## src/rtl/game_pkg.sv

```systemverilog
// Shared encodings for the game sequencer: action codes, FSM phases and winner codes.
package game_pkg;

    typedef enum logic [2:0] {
        ACT_KICK  = 3'd0,
        ACT_PUNCH = 3'd1,
        ACT_SABR  = 3'd2,
        ACT_JUMP  = 3'd3,
        ACT_LEFT  = 3'd4,
        ACT_RIGHT = 3'd5
    } action_e;

    localparam logic [2:0] IDLE_ACT = 3'b110;

    localparam logic [2:0] PH_IDLE       = 3'd0;
    localparam logic [2:0] PH_ROUND_INIT = 3'd1;
    localparam logic [2:0] PH_COLLECT    = 3'd2;
    localparam logic [2:0] PH_STEP       = 3'd3;
    localparam logic [2:0] PH_RESOLVE    = 3'd4;
    localparam logic [2:0] PH_GAME_OVER  = 3'd5;

    typedef enum logic [1:0] {
        WIN_NONE = 2'b00,
        WIN_P1   = 2'b01,
        WIN_P2   = 2'b10,
        WIN_DRAW = 2'b11
    } winner_e;

    function automatic logic act_is_legal(input logic [2:0] code);
        return code <= ACT_RIGHT;
    endfunction

    function automatic logic [1:0] lives_dec(input logic [1:0] lives);
        return (lives == 2'd0) ? 2'd0 : lives - 2'd1;
    endfunction

endpackage

```

## src/rtl/game_sequencer_turn_timer.sv

```systemverilog
// turn_timer: loadable down-counter that measures one action-collection turn.
module turn_timer #(
    parameter logic [15:0] TURN_CYCLES = 16'd1000
) (
    input  logic clk,
    input  logic reset,
    input  logic load_i,
    input  logic dec_i,
    output logic zero_o
);

    logic [15:0] count_q;

    always_ff @(posedge clk) begin
        if (reset) begin
            count_q <= 16'd0;
        end else if (load_i) begin
            count_q <= TURN_CYCLES - 16'd1;
        end else if (dec_i && count_q != 16'd0) begin
            count_q <= count_q - 16'd1;
        end
    end

    assign zero_o = (count_q == 16'd0);

endmodule

```

## src/rtl/game_sequencer.sv

```systemverilog
// game_sequencer: turn-based two-player controller (collect actions, step, resolve lives).
// Optional macro GAME_SEQ_EARLY_STEP_EN ends a turn once both players have latched an action.
module game_sequencer
    import game_pkg::*;
#(
    parameter logic [15:0] TURN_CYCLES = 16'd1000,
    parameter logic [1:0]  LIVES_INIT  = 2'd3
) (
    input  logic       clk,
    input  logic       reset,
    input  logic       start,
    input  logic       act1_valid,
    input  logic       act2_valid,
    input  logic [2:0] act1,
    input  logic [2:0] act2,
    input  logic [3:0] pstate1,
    input  logic [3:0] pstate2,
    output logic       step,
    output logic [2:0] action1_out,
    output logic [2:0] action2_out,
    output logic       round_reset_n,
    output logic [1:0] lives1,
    output logic [1:0] lives2,
    output logic [1:0] winner,
    output logic       game_over,
    output logic [2:0] phase
);

    logic [2:0] state_q,  state_d;
    logic [1:0] lives1_q, lives1_d;
    logic [1:0] lives2_q, lives2_d;
    logic [1:0] winner_q, winner_d;
    logic [2:0] act1_q,   act1_d;
    logic [2:0] act2_q,   act2_d;
    logic       got1_q,   got1_d;
    logic       got2_q,   got2_d;
    logic       timer_load, timer_dec, timer_zero;
    logic       take1, take2;
    logic       unused_place;

    assign unused_place = ^{pstate1[3:2], pstate2[3:2]};

    turn_timer #(.TURN_CYCLES(TURN_CYCLES)) u_timer (
        .clk    (clk),
        .reset  (reset),
        .load_i (timer_load),
        .dec_i  (timer_dec),
        .zero_o (timer_zero)
    );

    assign take1 = act1_valid && act_is_legal(act1) && !got1_q;
    assign take2 = act2_valid && act_is_legal(act2) && !got2_q;

    always_comb begin
        // NOTE: every signal gets a default here so no path leaves it unassigned (no latches).
        state_d    = state_q;
        lives1_d   = lives1_q;
        lives2_d   = lives2_q;
        winner_d   = winner_q;
        act1_d     = act1_q;
        act2_d     = act2_q;
        got1_d     = got1_q;
        got2_d     = got2_q;
        timer_load = 1'b0;
        timer_dec  = 1'b0;

        case (state_q)
            PH_IDLE, PH_GAME_OVER: begin
                if (start) begin
                    state_d  = PH_ROUND_INIT;
                    lives1_d = LIVES_INIT;
                    lives2_d = LIVES_INIT;
                    winner_d = WIN_NONE;
                end
            end
            PH_ROUND_INIT: begin
                state_d    = PH_COLLECT;
                timer_load = 1'b1;
                act1_d     = IDLE_ACT;
                act2_d     = IDLE_ACT;
                got1_d     = 1'b0;
                got2_d     = 1'b0;
            end
            PH_COLLECT: begin
                timer_dec = 1'b1;
                if (take1) begin
                    act1_d = act1;
                    got1_d = 1'b1;
                end
                if (take2) begin
                    act2_d = act2;
                    got2_d = 1'b1;
                end
                if (timer_zero) begin
                    state_d = PH_STEP;
                end
`ifdef GAME_SEQ_EARLY_STEP_EN
                else if (got1_d && got2_d) begin
                    state_d = PH_STEP;
                end
`else
`endif
            end
            PH_STEP: begin
                state_d = PH_RESOLVE;
            end
            PH_RESOLVE: begin
                if (pstate1[1:0] == 2'd0) lives1_d = lives_dec(lives1_q);
                if (pstate2[1:0] == 2'd0) lives2_d = lives_dec(lives2_q);
                if (lives1_d == 2'd0 || lives2_d == 2'd0) begin
                    state_d  = PH_GAME_OVER;
                    // Bit 1 flags a P1 loss, bit 0 a P2 loss; both set is a draw.
                    winner_d = {lives1_d == 2'd0, lives2_d == 2'd0};
                end else if (pstate1[1:0] == 2'd0 || pstate2[1:0] == 2'd0) begin
                    state_d = PH_ROUND_INIT;
                end else begin
                    state_d    = PH_COLLECT;
                    timer_load = 1'b1;
                    act1_d     = IDLE_ACT;
                    act2_d     = IDLE_ACT;
                    got1_d     = 1'b0;
                    got2_d     = 1'b0;
                end
            end
            default: begin
                state_d = PH_IDLE;
            end
        endcase
    end

    // NOTE: sequential state uses non-blocking assignments so all registers update together.
    always_ff @(posedge clk) begin
        if (reset) begin
            state_q  <= PH_IDLE;
            lives1_q <= LIVES_INIT;
            lives2_q <= LIVES_INIT;
            winner_q <= WIN_NONE;
            act1_q   <= IDLE_ACT;
            act2_q   <= IDLE_ACT;
            got1_q   <= 1'b0;
            got2_q   <= 1'b0;
        end else begin
            state_q  <= state_d;
            lives1_q <= lives1_d;
            lives2_q <= lives2_d;
            winner_q <= winner_d;
            act1_q   <= act1_d;
            act2_q   <= act2_d;
            got1_q   <= got1_d;
            got2_q   <= got2_d;
        end
    end

    assign step          = (state_q == PH_STEP);
    assign round_reset_n = !(state_q == PH_IDLE || state_q == PH_ROUND_INIT);
    assign game_over     = (state_q == PH_GAME_OVER);
    assign action1_out   = act1_q;
    assign action2_out   = act2_q;
    assign lives1        = lives1_q;
    assign lives2        = lives2_q;
    assign winner        = winner_q;
    assign phase         = state_q;

endmodule

```

## config.mk

```make
export PLATFORM = asap7
export DESIGN_NAME = game_sequencer
export DESIGN_NICKNAME = d
export VERILOG_FILES = /design/src/rtl/game_pkg.sv /design/src/rtl/game_sequencer_turn_timer.sv /design/src/rtl/game_sequencer.sv
export SDC_FILE = /design/constraint.sdc
export NUM_CORES = 1
export LEC_CHECK = 0
export BUFFER_PORTS_ARGS = -buffer_cell BUFx4_ASAP7_75t_R
export CAP_MARGIN = 20
export CORE_MARGIN = 1
export CORE_UTILIZATION = 45
export CORNER = BC
export CTS_CLUSTER_SIZE = 12
export DETAILED_ROUTE_END_ITERATION = 8
export PLACE_DENSITY = 0.7
export SYNTH_ARGS = -nofsm -noshare
export SYNTH_HDL_FRONTEND = slang
export SYNTH_SLANG_ARGS = --single-unit
```

## constraint.sdc

```tcl
# times in ps, capacitances in fF
create_clock -name clk -period 170 [get_ports clk]
set_input_delay 34 -clock clk [delete_from_list [all_inputs] [get_ports clk]]
set_output_delay 34 -clock clk [all_outputs]
set_load 1 [all_outputs]
```

==> metrics.log, run 1 <==
[metrics] Yosys cell types: 36
[metrics] post-synthesis xor/xnor area fraction: 5.04%
[metrics] Reg2Reg Setup Slack: -18 ps
[metrics] global-route congestion overflow total: 0
[metrics] root buffer selected by CTS: BUFx2
[metrics] final critical path time including I/O delays and setup: 188 ps
[metrics] RSZ-0062 raised after global routing: yes
[metrics] top-level I/O count: 37
[metrics] deepest level of the CTS H-tree: 2
[metrics] worst slew pin tran: 46.3 ps
[metrics] die span in x: 9.73 um
[metrics] path depth of the worst reg2reg path: 6
[metrics] Max VDD drop: 10100 uV
[metrics] Nets: 319
[metrics] post-synthesis instance total: 199
[metrics] Post-Route Utilization: between 60% and 70%
[metrics] arithmetic-cell share of the synthesized area counting full adders, half adders and majority gates: 0%
[metrics] sequential element share of the synthesized area: a little over a third
[metrics] effective utilization at floorplan: 46.4%
[metrics] vias per inst: 6.21
[metrics] maximum achievable frequency: 5310 MHz
[metrics] commonest register cell after synthesis: DFFHQNx1
[metrics] cell depth of the worst min-delay path: 3
[metrics] worst slew slack as a fraction of its limit: 85.5%
[metrics] Synth top area share: 35.8%
[metrics] netlist area before placement: about 27 um2
[metrics] ratio of total power to cell area: 43500 nW/um2
[metrics] IO buf count: 32
[metrics] number of endpoints with negative hold slack in the final report: 0
[metrics] CTS sink count: 33
[metrics] count of TritonRoute iterations in the first routing pass: 2
[metrics] share of post-route cells with drive strength above 1: 59.5%
[metrics] post-route clock skew: 3.60 ps
[metrics] die height: 9.73 um
[metrics] multi-input gate area in the final layout: 16.0 um2
[metrics] via count of the first global-routing pass: 2142
[metrics] global-route wire length before repair: 897 um
[metrics] row count: 28
[metrics] syn_nets: 218
[metrics] number of buffers created by CTS: 5
[metrics] FFs w/ async S/R, synth: 0%
[metrics] terminating pin of the worst hold path: action1_out[0]
[metrics] nature of the critical path endpoint: register
[metrics] final weighted congestion in routability-driven placement: 0.531
[metrics] number of max-slew violations in the final report: 0
[metrics] antenna cells: 0
[metrics] Hold-fix buffers, CTS: 0
[metrics] ANT nets after route: 0
[metrics] most used cells in the layout excluding fill and tap cells: BUFx3, DFFHQNx1, BUFx4
[metrics] cell type with the largest total area after synthesis: DFFHQNx1
[metrics] post-detailed-placement half-perimeter wirelength: 399 um
[metrics] largest fanout of any net on the critical path: 7
[metrics] area of the die: around 95 um2
[metrics] clock-pin slew reported for the worst setup and hold paths after clock tree synthesis: 23 ps
[metrics] reg-to-reg endpoint: u_timer.count_q[11]
[metrics] run status: finished, violations left
[metrics] setup violators final: 26
[metrics] Layout fillers: 289
[metrics] average footprint of a synthesized cell: 0.135 um2
[metrics] classification of the worst-slack hold path: in -> reg
[metrics] dominant combinational cell family by area after synthesis: simple AND/OR/NAND/NOR gates
[metrics] origin of the worst min-delay path: act1[0]
[metrics] endpoint required time on the critical path: 200 ps
[metrics] Crit Reg-Reg Startpoint: phase[2]
[metrics] number of violations reported at the end of detailed-routing iteration 0: 46
[metrics] worst endpoint data arrival time: 218 ps
[metrics] minimum setup slack in the final design: -18.4 ps
[metrics] compound-gate portion of the synthesized area: 19.8%
[metrics] Syn. warnings: 1
[metrics] clock network latency to the later pin of the worst-skew pair: 38 ps
[metrics] number of maximum-capacitance constraint violations: 0
[metrics] Reg area: 9.70 um2
[metrics] Avg WL per Cell: between 1.5 and 2 um
[metrics] post-synthesis simple-gate area fraction: 32.2%
[metrics] number of remaining DRC errors: 0
[metrics] leading cell types by total area after synthesis: DFFHQNx1, OA21x2, AOI21x1
[metrics] via count: 2216
[metrics] minimum hold slack: roughly 15 ps
[metrics] synthesized flop and latch total: 33
[metrics] core area: 58.0 um2
[metrics] leakage power figure: 31.6 nW
[metrics] pin count of the biggest net entering global routing: 15
[metrics] total routing resource utilization after global routing: 7.15%
[metrics] portion of the clock cycle consumed by the worst path in the final layout: 111%
[metrics] final wirelength: 565 um
[metrics] largest buffer count on any clock path: 2
[metrics] launching element type of the critical path: register
[metrics] failing checks: setup timing
[metrics] type of the worst setup path: reg -> reg
[metrics] clock tree from TritonCTS: built
[metrics] most common cell after layout, fill and taps aside: BUFx3
[metrics] synth-to-layout area growth: 47.0%
Yosys cell counts (4+ instances only):
cell type and instances:
OA21x2 15, AND4x1 6, INVx1 19, AOI21x1 10, XNOR2x1 5, OA33x2 4
OR2x2 7, BUFx6f 4, DFFHQNx1 33, AO21x1 4, OAI21x1 5, AND2x2 8
AND3x1 12, NAND2x1 10, OR3x1 8, NOR2x1 8
worst max-delay path by stage:
stage | start | slack (ps) | cells after the start | to
floorplan | u_timer.count_q[0] | -11 | 5 | u_timer.count_q[13]
global placement | u_timer.count_q[1] | -16 | 5 | u_timer.count_q[11]
detailed placement | u_timer.count_q[1] | -16 | 5 | u_timer.count_q[13]
CTS | phase[1] | -18 | 5 | step
global route | phase[2] | -22 | 6 | u_timer.count_q[11]
finish | phase[2] | -18 | 6 | u_timer.count_q[11]
report_power, final:
group	switching (mW)	internal (mW)	total, mW	leakage (nW)
Clock	0.102	0.107	0.209	0.620
Sequential	0.0420	0.399	0.441	5.29
Combinational	0.470	0.600	1.07	25.7
worst max-delay path, stage by stage, from the launching register on:
cell,delay [ps]
DFFHQNx2,49
BUFx3,18
AND2x4,16
AND4x2,35
AND5x2,29
XNOR2x1,17
AND2x4,14
stage by stage:
stage	TNS, ps	setup slack, ps	total power [mW]	std cells	area [um2]
after global placement	-204	-15.5	1.34	331	35.7
after global routing	-368	-22.0	1.76	357	39.6
after CTS	-162	-17.8	1.65	351	38.5
after floorplan	-67.7	-11.2	1.08	199	27.0
after detailed placement	-215	-16.5	1.34	331	35.7
final	-254	-18.4	1.72	357	39.6
state kept, by name, indices dropped and copies added, names as in the netlist:
register         cells
lives1               2
action2_out          3
got2_q               1
action1_out          3
u_timer.count_q     16
got1_q               1
lives2               2
phase                3
winner               2
layer usage:
| layer | vias up | track usage (%) | routed length (um) |
|---|---|---|---|
| M1 | 901 | - | - |
| M2 | 1185 | 13.9 | 204 |
| M3 | 107 | 15.4 | 294 |
| M4 | 23 | 3.25 | 50 |
| M5 | 0 | 2.02 | 16 |
| M6 | 0 | 0 | 0 |
| M7 | - | 0 | 0 |
final cells by class:
| type | instances | area share, % |
|---|---|---|
| tap | 56 | 4.13 |
| clock buffer | 8 | 2.10 |
| timing repair buffer | 101 | 26.1 |
| sequential | 33 | 24.5 |
| inverter | 22 | 2.69 |
| multi-input combinational | 137 | 40.5 |
kinds of logic after synthesis:
| group | after synthesis |
|---|---|
| and+or+nand+nor | 82 |
| buffers and inverters | 30 |
| DFF | 33 |
| AOI/OAI and AO/OA | 46 |
| xor gates and xnor gates | 8 |
what timing repair did:
action	in CTS	in global routing
cloned	0	1
endpoints found under the hold margin	0	0
setup buffers	12	5
resized for setup	25	14
setup endpoints to repair	22	33
pin swaps	11	12
Power figures use the tool's default switching activity.
==> run 2: changes to the inputs <==
PLACE_DENSITY = 0.68   (was 0.7)
TNS_END_PERCENT = 5   (was default)
clock period = 198 ps   (was 170 ps; I/O delays follow)
==> run 2 against run 1 <==
Against the previous run:
- the run now ends clean
- combinational power decreased by 39%
- wire length decreased by 16%
- clock-buffer cell count unchanged
- global-route usage decreased by 0.71 points
- non-clock buffer count decreased by 46
- die area unchanged
- critical path type unchanged
- critical endpoint is now u_timer.count_q[7]
- largest cell class unchanged
==> metrics.log, run 2 (same netlist as run 1, synthesis figures left out) <==
[metrics] run status: completed
[metrics] launching element type of the critical path: register
[metrics] Max VDD drop: 7830 uV
[metrics] ANT nets after route: 0
[metrics] count of TritonRoute iterations in the first routing pass: 2
[metrics] number of maximum-capacitance constraint violations: 0
[metrics] final weighted congestion in routability-driven placement: 0.523
[metrics] fraction of M3 tracks used by global routing: 12.9%
[metrics] Internal Dissipation: 0.831 mW
[metrics] busiest layer in global routing: M3
[metrics] RSZ-0062 raised after global routing: yes
[metrics] number of cells after detailed placement: 301
[metrics] post-detailed-placement half-perimeter wirelength: about 360 um
[metrics] final wirelength: 472 um
[metrics] root buffer selected by CTS: BUFx2
[metrics] origin of the worst min-delay path: act1[0]
[metrics] top-level I/O count: 37
[metrics] beginning of the critical path: u_timer.count_q[1]
[metrics] setup violators final: 0
[metrics] number of remaining DRC errors: 0
[metrics] Reg with most FFs: u_timer.count_q
[metrics] synth-to-layout area growth: 27.1%
[metrics] maximum cell stage delay along the critical path: 51 ps
[metrics] Crit-path slowest cell: DFFHQNx1
[metrics] number of buffers created by CTS: 5
[metrics] via count: around 1900
[metrics] type of the worst setup path: reg -> reg
[metrics] proportion of power drawn by the clock network: 20.3%
[metrics] final cell area excluding filler cells: 34.2 um2
[metrics] most used cells in the layout excluding fill and tap cells: BUFx4, DFFHQNx1, BUFx3
[metrics] Nets: 272
[metrics] clock network latency to the later pin of the worst-skew pair: 39 ps
[metrics] total routing resource utilization after global routing: 6.44%
[metrics] die height: ~9.7 um
[metrics] Hold-fix buffers, CTS: 0
[metrics] Layout fillers: 321
[metrics] leakage power figure: 24.4 nW
[metrics] Crit Reg-Reg Startpoint: u_timer.count_q[1]
[metrics] worst slew pin tran: 47.9 ps
[metrics] portion of the clock cycle consumed by the worst path in the final layout: 96.8%
[metrics] number of violations reported at the end of detailed-routing iteration 0: 21
[metrics] final critical path time including I/O delays and setup: 192 ps
[metrics] endpoint required time on the critical path: 226 ps
[metrics] maximum achievable frequency: 5220 MHz
[metrics] worst endpoint data arrival time: 220 ps
[metrics] global-route wire length before repair: 798 um
[metrics] number of max-slew violations in the final report: 0
[metrics] largest fanout of any net on the critical path: 6
[metrics] cell area reported after detailed placement: 32.8 um2
[metrics] part of the power in combinational logic: 50.2%
[metrics] sequential group share of total power: 29.5%
[metrics] classification of the worst-slack hold path: in -> reg
[metrics] ratio of total power to cell area: 37800 nW/um2
[metrics] core area: between 50 and 60 um2
[metrics] die span in x: 9.73 um
[metrics] row count: 28
[metrics] antenna cells: 0
[metrics] global-route congestion overflow total: 0
[metrics] Post-Route Utilization: a little under 60%
[metrics] post-route clock skew: between 3 and 4 ps
[metrics] clock tree from TritonCTS: built
[metrics] IO buf count: 32
[metrics] M2 track demand over resource: between 10% and 20%
[metrics] most common cell after layout, fill and taps aside: BUFx4
[metrics] CTS sink count: 33
[metrics] nature of the critical path endpoint: register
[metrics] clock-pin slew reported for the worst setup and hold paths after clock tree synthesis: roughly 26 ps
[metrics] Avg WL per Cell: around 1.5 um
[metrics] number of endpoints with negative hold slack in the final report: 0
[metrics] effective utilization at floorplan: ~46%
[metrics] worst slew slack as a fraction of its limit: a little under nine tenths
[metrics] via count of the first global-routing pass: roughly 1900
[metrics] cells along the critical path: BUFx3 -> NAND3x1 -> OR5x1 -> OA21x2 -> AO21x1 -> AOI21x1
[metrics] flip-flop count of the largest register after layout: 16
[metrics] vias per inst: 6.25
[metrics] share of total power consumed by net switching: 35.8%
[metrics] deepest level of the CTS H-tree: 2
[metrics] pin count of the biggest net entering global routing: 15
[metrics] post-route non-filler standard cell count: 310
[metrics] share of post-route cells with drive strength above 1: between 40% and 50%
[metrics] Switching Power: around 0.46 mW
[metrics] M4 Use GR: 2.95%
[metrics] area of the die: 94.7 um2
[metrics] Reg2Reg Setup Slack: 6 ps
[metrics] largest buffer count on any clock path: 2
==> run 2: metal layers <==
layer	vias to the layer above	share of wire, %	wire (um)
M7	-	0	0
M6	0	0	0
M5	0	3.2	15
M4	26	7.0	33
M3	80	50	235
M2	1030	40	187
M1	803	-	-
==> run 2: final cells by class <==
type | count | area [um2] | area share, %
clock buffer | 8 | 1.27 | 3.71
timing repair buffer | 55 | 5.28 | 15.4
sequential | 33 | 9.65 | 28.2
multi-input combinational | 136 | 15.3 | 44.8
inverter | 22 | 1.05 | 3.07
tap | 56 | 1.63 | 4.77
==> run 2: critical path: cells and delay by family (launching register included) <==
kind            cells  cell delay, ps
compound gates      3              58
flops               1              51
buf+inv             1              19
simple gates        2              52
==> run 2: worst paths after layout <==
kind                               to  cells past startpoint
setup / recovery   u_timer.count_q[7]                      6
hold / removal         action1_out[0]                      3
setup reg to reg   u_timer.count_q[7]                      6
hold reg to reg   u_timer.count_q[15]                      2
==> run 2: timing repair <==
action	in CTS	in global routing
endpoints found under the setup margin	0	3
resized for setup	0	3
setup buffers	0	1
==> run 2: power by group through the flow <==
stage / registers [mW] / logic, mW / clock network [mW]
2_1_floorplan: 0.401 / 0.512 / 0
3_3_place_gp: 0.393 / 0.639 / 0
3_5_place_dp: 0.392 / 0.641 / 0
4_1_cts: 0.381 / 0.643 / 0.264
5_1_grt: 0.386 / 0.676 / 0.272
6_report: 0.382 / 0.650 / 0.263
==> run 2: through the flow <==
step / setup WS [ps] / hold WS [ps] / power, mW / setup TNS (ps)
2_1_floorplan: 5.89 / 39.5 / 0.913 / 0
3_3_place_gp: 5.39 / 40.7 / 1.03 / 0
3_5_place_dp: 5.43 / 40.4 / 1.03 / 0
4_1_cts: 2.73 / 18.1 / 1.29 / 0
5_1_grt: -0.267 / 16.4 / 1.33 / -0.267
6_report: 6.42 / 18.2 / 1.29 / 0
==> run 3: changes to the inputs <==
CORE_ASPECT_RATIO = 1.25   (was default)
GPL_TIMING_DRIVEN = 0   (was default)
==> run 3 against run 2 <==
Against the previous run:
- via count fell by 2.5%
- critical path depth fell by 1
- clock skew fell by 0.18 ps
- cell count fell by 2.9%
- combinational power fell by 7.7%
- largest cell class unchanged
- sequential share of layout area rose by 1.0 points
- sequential power rose by 5%
- register-to-register slack got worse by 3 ps
- clock power fell by 21%
- hold slack improved by 0.44 ps
- non-clock buffer count fell by 15
- utilization fell by 1.4 points
==> metrics.log, run 3 (same netlist as run 1, synthesis figures left out) <==
[metrics] final wirelength: 477 um
[metrics] most common cell after layout, fill and taps aside: BUFx4
[metrics] via count of the first global-routing pass: 1896
[metrics] CTS sink count: 33
[metrics] ratio of total power to cell area: 36600 nW/um2
[metrics] busiest layer in global routing: M3
[metrics] maximum cell stage delay along the critical path: 54 ps
[metrics] fraction of M3 tracks used by global routing: 14.5%
[metrics] row count: 31
[metrics] clock-pin slew reported for the worst setup and hold paths after clock tree synthesis: 28 ps
[metrics] cell depth of the worst min-delay path: 3
[metrics] portion of the clock cycle consumed by the worst path in the final layout: 98.2%
[metrics] Max VDD drop: 6990 uV
[metrics] Post-Route Setup TNS: 0 ps
[metrics] reg-to-reg endpoint: u_timer.count_q[11]
[metrics] classification of the worst-slack hold path: in -> reg
[metrics] largest fanout of any net on the critical path: 7
[metrics] clock tree from TritonCTS: built
[metrics] core area: ~57 um2
[metrics] count of TritonRoute iterations in the first routing pass: 4
[metrics] number of remaining DRC errors: 0
[metrics] type of the worst setup path: reg -> reg
[metrics] post-detailed-placement half-perimeter wirelength: 362 um
[metrics] clock network latency to the later pin of the worst-skew pair: about 39 ps
[metrics] part of the power in combinational logic: 49.6%
[metrics] nature of the critical path endpoint: register
[metrics] CP top delay family: simple AND/OR/NAND/NOR gates
[metrics] pin count of the biggest net entering global routing: 13
[metrics] final cell area excluding filler cells: roughly 33 um2
[metrics] share of total power consumed by net switching: 38.3%
[metrics] RSZ-0062 raised after global routing: no
[metrics] effective utilization at floorplan: a little under half
[metrics] Switching Power: 0.463 mW
[metrics] deepest level of the CTS H-tree: 2
[metrics] vias per inst: around 6.3
[metrics] path depth of the worst reg2reg path: 5
[metrics] via count: between 1500 and 2000
[metrics] setup violators final: 0
[metrics] final critical path time including I/O delays and setup: 194 ps
[metrics] terminating pin of the worst hold path: action2_out[0]
[metrics] die height: 10.6 um
[metrics] die span in x: 8.92 um
[metrics] total design power: between 1 and 1.5 mW
[metrics] number of endpoints with negative hold slack in the final report: 0
[metrics] cells along the critical path: AND4x1 -> AND4x2 -> AND5x2 -> XNOR2x1 -> AND2x4
[metrics] global-route congestion overflow total: 0
[metrics] Crit Reg-Reg Startpoint: u_timer.count_q[2]
[metrics] antenna cells: 0
[metrics] cell area reported after detailed placement: 32.0 um2
[metrics] leakage power figure: 23.1 nW
[metrics] post-CTS repair timing setup buffer count: 0
[metrics] maximum achievable frequency: 5140 MHz
[metrics] M4 Use GR: 2.73%
[metrics] launching element type of the critical path: register
[metrics] origin of the worst min-delay path: act2[0]
[metrics] number of cells after detailed placement: between 200 and 300
[metrics] IO buf count: 32
[metrics] worst path bufs/invs: 0
[metrics] total routing resource utilization after global routing: 6.90%
[metrics] area of the die: roughly 95 um2
[metrics] Nets: approximately 260
[metrics] run status: completed
[metrics] Reg with most FFs: u_timer.count_q
[metrics] proportion of power drawn by the clock network: 17.3%
[metrics] share of post-route cells with drive strength above 1: a little under half
[metrics] endpoint required time on the critical path: 230 ps
[metrics] global-route wire length before repair: 836 um
[metrics] number of violations reported at the end of detailed-routing iteration 0: 44
[metrics] root buffer selected by CTS: BUFx2
[metrics] M2 track demand over resource: 14.0%
[metrics] post-route non-filler standard cell count: roughly 300
[metrics] Crit-path slowest cell: DFFHQNx1
[metrics] top-level I/O count: 37
[metrics] synth-to-layout area growth: 23.0%
[metrics] worst slew slack as a fraction of its limit: a little under nine tenths
[metrics] ANT nets after route: 0
[metrics] minimum hold slack: 18.7 ps
[metrics] largest buffer count on any clock path: 2
[metrics] Reg2Reg Setup Slack: 4 ps
[metrics] Internal Dissipation: 0.747 mW
[metrics] number of maximum-capacitance constraint violations: 0
[metrics] number of max-slew violations in the final report: 0
[metrics] post-route clock skew: 3.47 ps
[metrics] worst slew pin tran: 46.7 ps
[metrics] sequential group share of total power: 33.1%
[metrics] Avg WL per Cell: 1.58 um
[metrics] worst endpoint data arrival time: 226 ps
[metrics] final weighted congestion in routability-driven placement: 0.518
[metrics] flip-flop count of the largest register after layout: 16
[metrics] number of buffers created by CTS: 5
[metrics] most used cells in the layout excluding fill and tap cells: BUFx4, DFFHQNx1, INVx1
-- run 3: changes by cell type in the layout (fill, tap and decap cells not counted), moves of 2 or more --
cell,change
BUFx2,+3
DFFHQNx1,-2
BUFx6f,+4
BUFx12,-2
BUFx3,-23
DFFHQNx2,+2
-- run 3: routing by layer --
layer | wire (um) | up-vias
M1 | - | 777
M2 | 180 | 1015
M3 | 241 | 71
M4 | 31 | 27
M5 | 23 | 0
M6 | 0 | 0
M7 | 0 | -
-- run 3: area by class of cell --
class	instances	area [um2]
sequential	33	9.68
multi-input combinational	136	15.4
clock inverter	2	0.175
inverter	22	1.04
fill	309	24.3
buffer	8	0.919
tap	62	1.81
timing repair buffer	32	3.27
clock buffer	6	0.802
-- run 3: how the worst max path moves through the flow --
| stage | from | endpoint | slack, ps | cells past startpoint |
|---|---|---|---|---|
| finish | u_timer.count_q[2] | u_timer.count_q[11] | 4 | 5 |
| detailed placement | u_timer.count_q[0] | u_timer.count_q[11] | -2 | 5 |
| global route | u_timer.count_q[2] | u_timer.count_q[11] | 0.5 | 5 |
| global placement | u_timer.count_q[0] | u_timer.count_q[11] | -1 | 5 |
| CTS | u_timer.count_q[0] | u_timer.count_q[11] | 2 | 5 |
| floorplan | u_timer.count_q[0] | u_timer.count_q[11] | 6 | 5 |
-- run 3: timing repair --
action / 4_1_cts / 5_1_grt
hold buffers: 0 / 0
endpoints found under the hold margin: 0 / 0
gates resized for setup: 0 / 6
endpoints found under the setup margin: 0 / 9
-- run 3: per-stage QoR --
step,setup slack (ps),util [%]
after floorplan,5.89,-
after global routing,0.500,57.7
after detailed placement,-2.08,55.7
after global placement,-1.49,55.7
after CTS,1.85,57.4
final,3.59,57.7
-- run 3: tightest hold or removal path, stage by stage --
cell	delay (ps)
BUFx4	16
NAND2x1	9
AOI21x1	7
-- run 3: power groups by stage --
stage / Combinational, mW / Clock [mW] / Sequential, mW
2_1_floorplan: 0.512 / 0 / 0.401
3_3_place_gp: 0.591 / 0 / 0.408
3_5_place_dp: 0.594 / 0 / 0.408
4_1_cts: 0.595 / 0.212 / 0.397
5_1_grt: 0.628 / 0.220 / 0.405
6_report: 0.600 / 0.209 / 0.401
